--- config.mk ---
export PLATFORM = asap7
export DESIGN_NAME = filter_ctrl
export DESIGN_NICKNAME = d
export VERILOG_FILES = /design/src/rtl/filter_ctrl.sv
export SDC_FILE = /design/constraint.sdc
export NUM_CORES = 1
export LEC_CHECK = 0
export BUFFER_PORTS_ARGS = -buffer_cell BUFx4_ASAP7_75t_R
export CORE_MARGIN = 1
export CORE_UTILIZATION = 45
export CORNER = TC
export DETAILED_ROUTE_END_ITERATION = 7
export GPL_ROUTABILITY_DRIVEN = 0
export PLACE_DENSITY = 0.62
export SYNTH_ARGS = -nofsm -noshare
export SYNTH_HDL_FRONTEND = slang
export SYNTH_SLANG_ARGS = --single-unit
--- constraint.sdc ---
# times in ps, capacitances in fF
create_clock -name clk -period 1460 [get_ports clk]
set_input_delay 146 -clock clk [delete_from_list [all_inputs] [get_ports clk]]
set_output_delay 146 -clock clk [all_outputs]
set_load 1 [all_outputs]
--- src/rtl/filter_ctrl.sv ---
// rtl/filter_ctrl.sv - per-sample voice accumulate / filter handshake / mix sequencer
//
// Purpose: on each sample_tick captures three voices and a route mask, sums
// routed voices (filter path) and unrouted voices (bypass path), hands the
// saturated routed sum to the filter over a start/done handshake with timeout,
// and produces one saturated mixed output sample.
//
// Ports:
//   clk, rst_n                 clock, synchronous active-low reset
//   sample_tick                one-cycle frame start pulse
//   voice0..voice2, route      voice samples and filter route mask
//   clr_err                    clears sticky error flags
//   filt_start, filt_in        filter request and input sample
//   filt_done, filt_out        filter result handshake
//   mix_out, mix_valid         mixed sample and its update pulse
//   busy, overrun, timeout_err status and sticky errors
module filter_ctrl #(
  parameter int TIMEOUT = 16
) (
  input  logic       clk,
  input  logic       rst_n,
  input  logic       sample_tick,
  input  logic [7:0] voice0,
  input  logic [7:0] voice1,
  input  logic [7:0] voice2,
  input  logic [2:0] route,
  input  logic       clr_err,
  output logic       filt_start,
  output logic [7:0] filt_in,
  input  logic       filt_done,
  input  logic [7:0] filt_out,
  output logic [7:0] mix_out,
  output logic       mix_valid,
  output logic       busy,
  output logic       overrun,
  output logic       timeout_err
);

  typedef enum logic [1:0] {IDLE, ACC, FILT, MIX} state_t;

  localparam logic [7:0] TO_LAST = 8'(TIMEOUT - 1);

  state_t     state;
  logic [7:0] v0_q, v1_q, v2_q;
  logic [2:0] route_q;
  logic [9:0] racc, bacc;
  logic [1:0] idx;
  logic [7:0] cnt;
  logic [7:0] result;

  logic [7:0] cur_voice;
  logic       cur_route;
  logic [9:0] racc_nxt, bacc_nxt;
  logic [9:0] mix_sum;
  logic       ovr_set, tout_set;

  function automatic logic [7:0] sat8(input logic [9:0] x);
    return (x > 10'd255) ? 8'hFF : x[7:0];
  endfunction

  // Voice selected by idx and where it goes this ACC edge.
  always_comb begin
    cur_voice = v0_q;
    cur_route = route_q[0];
    case (idx)
      2'd1:    begin cur_voice = v1_q; cur_route = route_q[1]; end
      2'd2:    begin cur_voice = v2_q; cur_route = route_q[2]; end
      default: begin cur_voice = v0_q; cur_route = route_q[0]; end
    endcase
    racc_nxt = racc;
    bacc_nxt = bacc;
    if (cur_route) racc_nxt = racc + {2'b00, cur_voice};
    else           bacc_nxt = bacc + {2'b00, cur_voice};
    mix_sum = {2'b00, result} + bacc;
  end

  // Any tick outside IDLE (including the MIX edge) is dropped and flagged.
  assign ovr_set  = sample_tick && (state != IDLE);
  assign tout_set = (state == FILT) && !filt_done && (cnt == TO_LAST);
  assign busy     = (state != IDLE);

  always_ff @(posedge clk) begin
    if (!rst_n) begin
      state       <= IDLE;
      v0_q        <= '0;
      v1_q        <= '0;
      v2_q        <= '0;
      route_q     <= '0;
      racc        <= '0;
      bacc        <= '0;
      idx         <= '0;
      cnt         <= '0;
      result      <= '0;
      filt_start  <= 1'b0;
      filt_in     <= '0;
      mix_out     <= '0;
      mix_valid   <= 1'b0;
      overrun     <= 1'b0;
      timeout_err <= 1'b0;
    end else begin
      mix_valid <= 1'b0;

      // Set wins over a coincident clear.
      if (ovr_set)      overrun <= 1'b1;
      else if (clr_err) overrun <= 1'b0;
      if (tout_set)     timeout_err <= 1'b1;
      else if (clr_err) timeout_err <= 1'b0;

      case (state)
        IDLE: begin
          if (sample_tick) begin
            v0_q    <= voice0;
            v1_q    <= voice1;
            v2_q    <= voice2;
            route_q <= route;
            racc    <= '0;
            bacc    <= '0;
            idx     <= '0;
            state   <= ACC;
          end
        end
        ACC: begin
          racc <= racc_nxt;
          bacc <= bacc_nxt;
          idx  <= idx + 2'd1;
          if (idx == 2'd2) begin
            if (route_q != 3'b000) begin
              filt_start <= 1'b1;
              filt_in    <= sat8(racc_nxt);
              cnt        <= '0;
              state      <= FILT;
            end else begin
              result <= '0;
              state  <= MIX;
            end
          end
        end
        FILT: begin
          if (filt_done || tout_set) begin
            // On timeout the unfiltered input stands in for the result.
            result     <= filt_done ? filt_out : filt_in;
            filt_start <= 1'b0;
            filt_in    <= '0;
            state      <= MIX;
          end else begin
            cnt <= cnt + 8'd1;
          end
        end
        MIX: begin
          mix_out   <= sat8(mix_sum);
          mix_valid <= 1'b1;
          state     <= IDLE;
        end
        default: state <= IDLE;
      endcase
    end
  end

endmodule

==> key figures, run 1 <==
Layout
  • Fin nets: 684
  • Diode count: 0
  • Ratio of cells with drive above 1 in the final layout: 0.4078
  • Area growth from synthesis to layout: 10.03%

Setup path
  • Crit end category: register
  • Worst r2r src: idx[0]
  • Req. time, crit path: between 1500 and 2000 ps
  • Worst Reg-to-Reg Cells: 13
  • Critical Path End: filt_in[5]
  • Critical path type: reg2reg
  • Worst path cell trace: INVx1 > AND3x1 > OR4x1 > INVx1 > FAx1 > OA211x2 > AO221x1 > OA211x2 > AO211x2 > AND4x2 > AOI21x1 > OA21x2 > OA21x2
  • Crit path max fanout: 17
  • Crit-path max cell delay: 114 ps
  • WP data arrival: about 620 ps
  • Flop-to-flop setup slack: 899 ps
  • Slowest CP cell: DFFHQNx1
  • Reg-to-reg critical path endpoint: filt_in[5]
  • CP Launch Type: register
  • Critical Path Start: idx[0]

Synth
  • Seq/Total Area, Yosys: 0.3388
  • Post-Synthesis Cells: 599
  • Post-synthesis compound-gate area fraction: 0.2525
  • Yosys warnings: 1
  • Synth Flop Type: DFFHQNx1
  • Mapped Area: ~75 µm²
  • Adder-cell share of the synthesized area: 0.04206
  • Yosys top cell area share: 0.3388
  • Synth unique cells: 43
  • Largest family of logic cells by synthesized area: compound AO/OA/AOI/OAI gates
  • XOR/XNOR Fraction of Synth Area: 0.04576
  • Leading cell type by number of instances after synthesis: DFFHQNx1
  • Simple-gate portion of the synthesized area: 0.2366
  • Synth Register Bits: 87
  • Post-Syn Nets: about 650
  • Synth area leader: DFFHQNx1
  • Ranking of synthesized cells by area: DFFHQNx1 34%, OA211x2 7.0%, OA21x2 5.9%
  • Ys async rst share: 0
  • Top cells by count, synth: 87 x DFFHQNx1, 70 x INVx1, 50 x NAND2x1
  • Mean area per synthesized cell: around 0.13 µm²

Placement
  • Hpwl dp: roughly 1.1 mm
  • IO Port Bufs: 60

Clock tree
  • Post-CTS setup buffer count: 0
  • Clock root buffer: BUFx4
  • Clock transition at the registers of the reported paths: between 20 and 30 ps
  • Clock sink count: between 80 and 90
  • CTS Buf Count: 9
  • CTS tree: built
  • CTS Buffer Depth: 2
  • Clock H-tree levels: 3
  • Post-CTS sizing: 0
  • CTS Hold Bufs: 0
  • Worst skew pair latency: roughly 66 ps

Routing
  • WL final: between 1 and 1.5 mm
  • Final antenna-violating net count: 0
  • Initial DRC Count: 138
  • Routed via count: around 5200
  • Routed WL per cell: around 2 µm
  • # DRC: 0
  • Vias per std cell: approximately 7.1
  • DRT Pass-1 Iters: 4

Power and ir drop
  • Internal power: about 0.11 mW
  • Leak pwr: around 80 nW
  • Sequential share of power: 0.495
  • Pwr Density: approximately 1900 nW/µm²
  • Pwr Total: about 0.16 mW
  • Switching share of power: 0.3036
  • Max IR drop VDD: approximately 530 µV
  • Clock Power Share: 0.276
  • Switching power: approximately 0.048 mW
  • Comb pwr share: 0.229

Timing
  • Tcrit/Tclk final: 0.3846
  • Worst slew pin tran: 201.7 ps
  • Layout Skew: 4.860 ps
  • Setup TNS: 0 ps
  • Final min period: 561.4 ps
  • Fmax: approximately 1800 MHz
  • Slew Viols, Final: 0
  • Setup violators final: 0
  • RSZ-0062 raised after global routing: false
  • Final hold violations: 0
  • Rel. slew slack: 0.3696

GRT
  • Overflow after GRT: 0
  • Largest net degree at the start of global routing: 85
  • First-pass GRT wire length: 2.325 mm
  • GRT Total Usage: 0.07999
  • Vias in the first global route: roughly 5000

Floorplanning
  • Initial Util: 0.4591
  • Die width: around 15 µm
  • Total Die Area: about 220 µm²
  • Rows: 47
  • Core area: between 150 and 200 µm²
  • I/O pin count: between 60 and 70
  • Die height: between 10 and 15 µm

Hold path
  • Worst Hold Launch: cnt[7]
  • Min-Delay Path Class: reg2reg

Run status
  • Status: completed

Flow run
  • MaxCap Viol Count: 0
-- metrics by stage --
step	area [µm²]	util	instances	worst slack, ps	hold WS, ps
finish	82.39	0.5052	734	898.6	69.67
global route	82.39	0.5052	734	879.2	71.26
CTS	82.39	0.5052	734	901.3	69.58
detailed placement	80.67	0.4946	718	902.1	69.39
global placement	80.67	0.4946	718	911.8	68.68
floorplan	74.88	-	599	962.9	65.78
-- logic make-up after synthesis --
| kind of cell | count (synthesis) |
|---|---|
| simple gates | 196 |
| compound gates | 169 |
| buf+inv | 107 |
| flops | 87 |
| xor+xnor | 21 |
| fa+ha+maj | 19 |
-- placed cells by master (no fill, tap or decap), types with 3 or more instances in the layout --
master and instances:
AND2x2 44, AND3x1 29, AND4x1 7, AO211x2 3
AO21x1 36, AO21x2 5, AO221x1 3, AO22x1 5
AO32x1 10, AOI21x1 7, BUFx4 69, DFFHQNx1 87
FAx1 9, INVx1 70, MAJx2 10, NAND2x1 50
NOR2x1 22, OA211x2 45, OA21x2 43, OAI21x1 6
OR2x2 8, OR3x1 21, OR4x1 6, XNOR2x1 3
XNOR2x2 12, XOR2x2 5
-- state kept, by name (all words and copies together) (netlist names), 2 cells and up --
register and flops:
cnt 8, filt_in 8, mix_out 8, idx 2
result 8, bacc 10, v1_q 8, route_q 3
v0_q 8, state 2, racc 10, v2_q 8
-- power by group through the flow --
stage / clock (mW) / sequential (mW) / combinational (mW)
final: 0.0434 / 0.0777 / 0.0360
after global routing: 0.0464 / 0.0779 / 0.0378
after CTS: 0.0440 / 0.0777 / 0.0361
after detailed placement: 0 / 0.0807 / 0.0359
after global placement: 0 / 0.0808 / 0.0357
after floorplan: 0 / 0.0793 / 0.0326
-- final cells by class --
type,count,area (µm²)
Clock buffer,11,1.239
Clock inverter,5,0.4811
Fill cell,893,80.70
Inverter,71,3.149
Multi-Input combinational cell,405,43.20
Sequential cell,87,25.37
Tap cell,94,2.741
Timing Repair Buffer,61,6.211
-- critical path: cells and delay by family (launching register included) --
| kind | cells | cell delay (ps) |
|---|---|---|
| AO/OA/AOI/OAI | 7 | 232 |
| flip-flops | 1 | 114 |
| AND/OR/NAND/NOR | 3 | 102 |
| buffers and inverters | 2 | 70 |
| adder cells (fa/ha/maj) | 1 | 30 |
-- worst min path at each step --
stage | endpoint | slack (ps) | cells after the start
3_3_place_gp | cnt[7] | 69 | 2
5_1_grt | cnt[7] | 71 | 2
3_5_place_dp | cnt[7] | 69 | 2
2_1_floorplan | cnt[7] | 66 | 2
6_report | cnt[7] | 70 | 2
4_1_cts | cnt[7] | 70 | 2
-- routing by layer --
metal | vias up | routed length [µm] | GRT usage
M7 | - | 0 | 0
M6 | 0 | 0 | 0
M5 | 0 | 62 | 0.03467
M4 | 52 | 79 | 0.01868
M3 | 225 | 675 | 0.1472
M2 | 2832 | 626 | 0.1916
M1 | 2095 | - | -
Note: power is estimated with default switching activity, not from simulation.
==> run 2: changes to the inputs <==
Clock period 1460 ps to 530 ps, I/O delays scaled along.
==> key figures, run 2 (synthesis results as in run 1) <==
Run status
  • Status: completed

Clock tree
  • Clock root buffer: BUFx4
  • Clock H-tree levels: 3
  • CTS Buffer Depth: 2
  • CTS Hold Bufs: 0
  • Clock sink count: 87
  • CTS tree: built
  • Clock transition at the registers of the reported paths: ~27 ps
  • CTS Buf Count: 9
  • Post-CTS sizing: 0
  • Worst skew pair latency: about 67 ps
  • Post-CTS setup buffer count: 0

Layout
  • Sequential cell area: ~25 µm²
  • Most common cell after layout, fill and taps aside: DFFHQNx1
  • Fin nets: about 690
  • Diode count: 0
  • Area growth from synthesis to layout: 12.01%
  • Largest regs: bacc: 10 flops, racc: 10 flops
  • Most frequent cells in the layout: 87 x DFFHQNx1, 70 x INVx1, 69 x BUFx4
  • Fillers: 870
  • Ratio of cells with drive above 1 in the final layout: 0.4160
  • Area taken by multi-input logic gates: around 43 µm²
  • Cell Count, Final, Fillers Out: 743

Floorplanning
  • Rows: 47
  • Core area: ~160 µm²
  • I/O pin count: roughly 60
  • Die height: between 10 and 15 µm
  • Total Die Area: around 220 µm²
  • Initial Util: 0.4591
  • Die width: ~15 µm

Power and ir drop
  • Switching power: roughly 0.13 mW
  • Clock Power Share: 0.330
  • Internal power: between 0.3 and 0.4 mW
  • Pwr Density: 5622 nW/µm²
  • Leak pwr: about 82 nW
  • Max IR drop VDD: roughly 1800 µV
  • Sequential share of power: 0.451
  • Switching share of power: 0.2738
  • Comb pwr share: 0.219

Timing
  • Tcrit/Tclk final: 0.9601
  • Fmax: roughly 2000 MHz
  • Setup violators final: 0
  • Rel. slew slack: 0.4807
  • PnR worst setup slack: roughly 21 ps
  • Setup TNS: 0 ps
  • Final hold violations: 0
  • Slew Viols, Final: 0
  • Layout Skew: approximately 5 ps
  • RSZ-0062 raised after global routing: false
  • Worst slew pin tran: about 170 ps
  • Final min period: approximately 510 ps

Placement
  • Hpwl dp: 1.106 mm
  • DP Cell Count: 727
  • Post-Place Worst Slack: approximately 25 ps
  • IO Port Bufs: 60

Routing
  • Vias per std cell: just over 7
  • Routed via count: between 5000 and 6000
  • Initial DRC Count: 130
  • # DRC: 0
  • WL M3: between 700 and 800 µm
  • DRT Pass-1 Iters: 4
  • Final antenna-violating net count: 0
  • M4 routed WL: a little over 90 µm
  • Routed WL per cell: roughly 2.0 µm
  • Highest Signal Layer: M5
  • WL final: about 1.5 mm
  • M2 Wirelength: roughly 630 µm

GRT
  • GRT Total Usage: 0.08290
  • First-pass GRT wire length: approximately 2.4 mm
  • Overflow after GRT: 0
  • Largest net degree at the start of global routing: between 80 and 90
  • Vias in the first global route: between 5000 and 6000

Setup path
  • Slowest CP cell: DFFHQNx1
  • Most used cell along the critical path: OA211x2
  • CP Launch Type: register
  • Crit end category: register
  • WP data arrival: ~560 ps
  • Worst path cell trace: BUFx3 > XOR2x1 > OR2x2 > OA211x2 > INVx1 > FAx1 > OA211x2 > AO221x1 > OA211x2 > AO211x2 > AND4x2 > AOI21x1 > OA21x2 > OA21x2
  • Req. time, crit path: a little under 600 ps
  • Critical path type: reg2reg
  • Crit-path max cell delay: between 50 and 60 ps
  • Crit path max fanout: 7

Flow run
  • MaxCap Viol Count: 0

Hold path
  • Min-Delay Path Class: in2reg
-- run 2: metal layers --
| metal | GRT usage | vias up |
|---|---|---|
| M7 | 0 | - |
| M2 | 0.1896 | 2921 |
| M1 | - | 2111 |
| M6 | 0 | 0 |
| M4 | 0.02626 | 49 |
| M3 | 0.1608 | 240 |
| M5 | 0.02733 | 0 |
-- run 2: final cells by class --
type                       count  share of cell area
tap                           94             0.03268
timing repair buffer          70             0.08343
clock buffer                  14             0.02712
multi-input combinational    405              0.5150
sequential                    87              0.3025
clock inverter                 2            0.001738
inverter                      71             0.03755
-- run 2: per-stage QoR --
stage	instance area, µm²	hold slack, ps	util	total power, mW
2_1_floorplan	74.88	65.78	-	0.3083
3_3_place_gp	81.46	68.70	0.4995	0.3230
3_5_place_dp	81.46	69.80	0.4995	0.3235
4_1_cts	83.88	18.04	0.5143	0.4738
5_1_grt	83.88	15.04	0.5143	0.4858
6_report	83.88	20.31	0.5143	0.4715
-- run 2: worst max-delay path, delay by kind of cell, from the launching register on --
family	cells	cell delay [ps]
AOI/OAI and AO/OA	8	280
xor gates and xnor gates	1	30
adders and majority gates	1	28
buffers and inverters	2	49
DFF	1	57
and+or+nand+nor	2	51
-- run 2: worst paths after layout --
check / from / end / slack (ps) / depth (start not counted)
max: idx[1] / filt_in[5] / 21 / 14
min: clr_err / timeout_err / 20 / 3
max reg2reg: idx[1] / filt_in[5] / 21 / 14
min reg2reg: cnt[7] / cnt[7] / 70 / 2
-- run 2: power groups by stage --
stage / sequential, mW / combinational, mW / clock [mW]
after floorplan: 0.218 / 0.0898 / 0
after global placement: 0.221 / 0.102 / 0
after detailed placement: 0.221 / 0.103 / 0
after CTS: 0.213 / 0.103 / 0.158
after global routing: 0.213 / 0.108 / 0.165
final: 0.213 / 0.103 / 0.156
==> run 3: changes to the inputs <==
Settings changed: BUFFER_PORTS_ARGS -buffer_cell BUFx4_ASAP7_75t_R to -buffer_cell BUFx3_ASAP7_75t_R.
==> key figures, run 3 (synthesis results as in run 1) <==
Timing
  • Worst slew pin tran: just over 200 ps
  • Final min period: a little over 500 ps
  • RSZ-0062 raised after global routing: false
  • Tcrit/Tclk final: 0.9742
  • Layout Skew: between 6 and 7 ps
  • Fmax: slightly below 2000 MHz
  • Setup violators final: 0
  • Rel. slew slack: 0.3574
  • Final hold violations: 0
  • Slew Viols, Final: 0
  • Setup TNS: 0 ps

Setup path
  • Worst r2r src: idx[1]
  • Reg-to-reg critical path endpoint: filt_in[6]
  • Flop-to-flop setup slack: about 14 ps
  • Req. time, crit path: between 500 and 600 ps
  • CP Launch Type: register
  • Worst Reg-to-Reg Cells: 13
  • Crit path max fanout: 7
  • WP data arrival: around 570 ps
  • Critical Path Start: idx[1]
  • Critical path type: reg2reg
  • Critical Path End: filt_in[6]
  • Crit end category: register

Power and ir drop
  • Comb pwr share: 0.227
  • Pwr Density: 5397 nW/µm²
  • Leak pwr: between 80 and 90 nW
  • Clock Power Share: 0.295
  • Max IR drop VDD: 1586 µV
  • Internal power: around 0.32 mW
  • Sequential share of power: 0.478
  • Switching power: between 0.1 and 0.15 mW
  • Switching share of power: 0.2799

Routing
  • # DRC: 0
  • Final antenna-violating net count: 0
  • WL M3: 688 µm
  • WL final: approximately 1.5 mm
  • Routed WL per cell: between 1.5 and 2 µm
  • Routed via count: between 5000 and 6000
  • M2 Wirelength: between 600 and 700 µm
  • M4 routed WL: between 80 and 90 µm
  • Initial DRC Count: 116
  • Highest Signal Layer: M5
  • DRT Pass-1 Iters: 4
  • Vias per std cell: approximately 7.1

Run status
  • Status: completed

Placement
  • DP Cell Count: ~730
  • IO Port Bufs: 60
  • Hpwl dp: 1.101 mm

Layout
  • Fin nets: just under 700
  • Area growth from synthesis to layout: 10.24%
  • Fillers: between 800 and 900
  • Diode count: 0
  • Cell Count, Final, Fillers Out: 743
  • Ratio of cells with drive above 1 in the final layout: 0.4160
  • Most common cell after layout, fill and taps aside: DFFHQNx1
  • Most frequent cells in the layout: 87 x DFFHQNx1, 70 x INVx1, 70 x BUFx3
  • Largest regs: bacc: 10 flops, racc: 10 flops

Clock tree
  • Post-CTS sizing: 0
  • Post-CTS setup buffer count: 0
  • Clock sink count: 87
  • Clock transition at the registers of the reported paths: about 29 ps
  • CTS Buffer Depth: 2
  • Clock root buffer: BUFx4
  • Worst skew pair latency: around 67 ps
  • CTS Buf Count: 9
  • CTS tree: built
  • Clock H-tree levels: 3
  • CTS Hold Bufs: 0

GRT
  • Vias in the first global route: 4930
  • First-pass GRT wire length: ~2.4 mm
  • GRT Total Usage: 0.08122
  • Overflow after GRT: 0
  • Largest net degree at the start of global routing: 85

Floorplanning
  • Rows: 47
  • Die width: 14.90 µm
  • Initial Util: 0.4591
  • I/O pin count: just over 60
  • Core area: between 150 and 200 µm²
  • Total Die Area: around 220 µm²
  • Die height: 14.90 µm

Hold path
  • Min-Delay Path Class: in2reg

Flow run
  • MaxCap Viol Count: 0
run 3: stage by stage:
stage	total power [mW]	worst slack (ps)	hold WS [ps]	area [µm²]	utilization
2_1_floorplan	0.3083	32.90	65.78	74.88	-
3_3_place_gp	0.3214	22.09	68.60	80.58	0.4941
5_1_grt	0.4587	4.477	8.101	82.55	0.5062
6_report	0.4455	13.68	11.65	82.55	0.5062
4_1_cts	0.4482	18.63	10.35	82.55	0.5062
3_5_place_dp	0.3221	18.13	68.61	80.58	0.4941
run 3: per-layer routing:
metal  track usage  vias to the layer above
M1               -                     2111
M2          0.1913                     2890
M3          0.1566                      222
M4         0.02256                       53
M5         0.02513                        0
M6               0                        0
M7               0                        -
run 3: cell type report:
cell class | count | area (µm²) | share of cell area
clock inverters | 1 | 0.07290 | 0.0008831
well taps | 94 | 2.741 | 0.03320
inverters | 71 | 3.149 | 0.03815
flip-flops and latches | 87 | 25.37 | 0.3073
clock buffers | 15 | 1.895 | 0.02296
multi-input cells | 405 | 43.20 | 0.5233
repair buffers | 70 | 6.124 | 0.07418
run 3: how the worst min path moves through the flow:
stage | startpoint | endpoint | depth (start not counted)
after global routing | clr_err | timeout_err | 3
after global placement | cnt[7] | cnt[7] | 2
after detailed placement | cnt[7] | cnt[7] | 2
final | clr_err | timeout_err | 3
after floorplan | cnt[7] | cnt[7] | 2
after CTS | clr_err | timeout_err | 3
run 3: power by group through the flow:
| stage | combinational [mW] | sequential (mW) | clock [mW] |
|---|---|---|---|
| after floorplan | 0.0898 | 0.218 | 0 |
| after global placement | 0.100 | 0.221 | 0 |
| after detailed placement | 0.101 | 0.221 | 0 |
| after CTS | 0.101 | 0.213 | 0.134 |
| after global routing | 0.106 | 0.214 | 0.139 |
| final | 0.101 | 0.213 | 0.131 |
run 3: critical path, cell delays in order (launching register included):
cell and delay [ps]:
DFFHQNx1 84, XOR2x1 39, OR2x2 27, OA211x2 48, INVx1 19, FAx1 29, OA211x2 41, AO221x1 36
OA211x2 44, AO211x2 32, AND4x2 24, AOI21x1 28, OA21x2 32, OA21x2 21
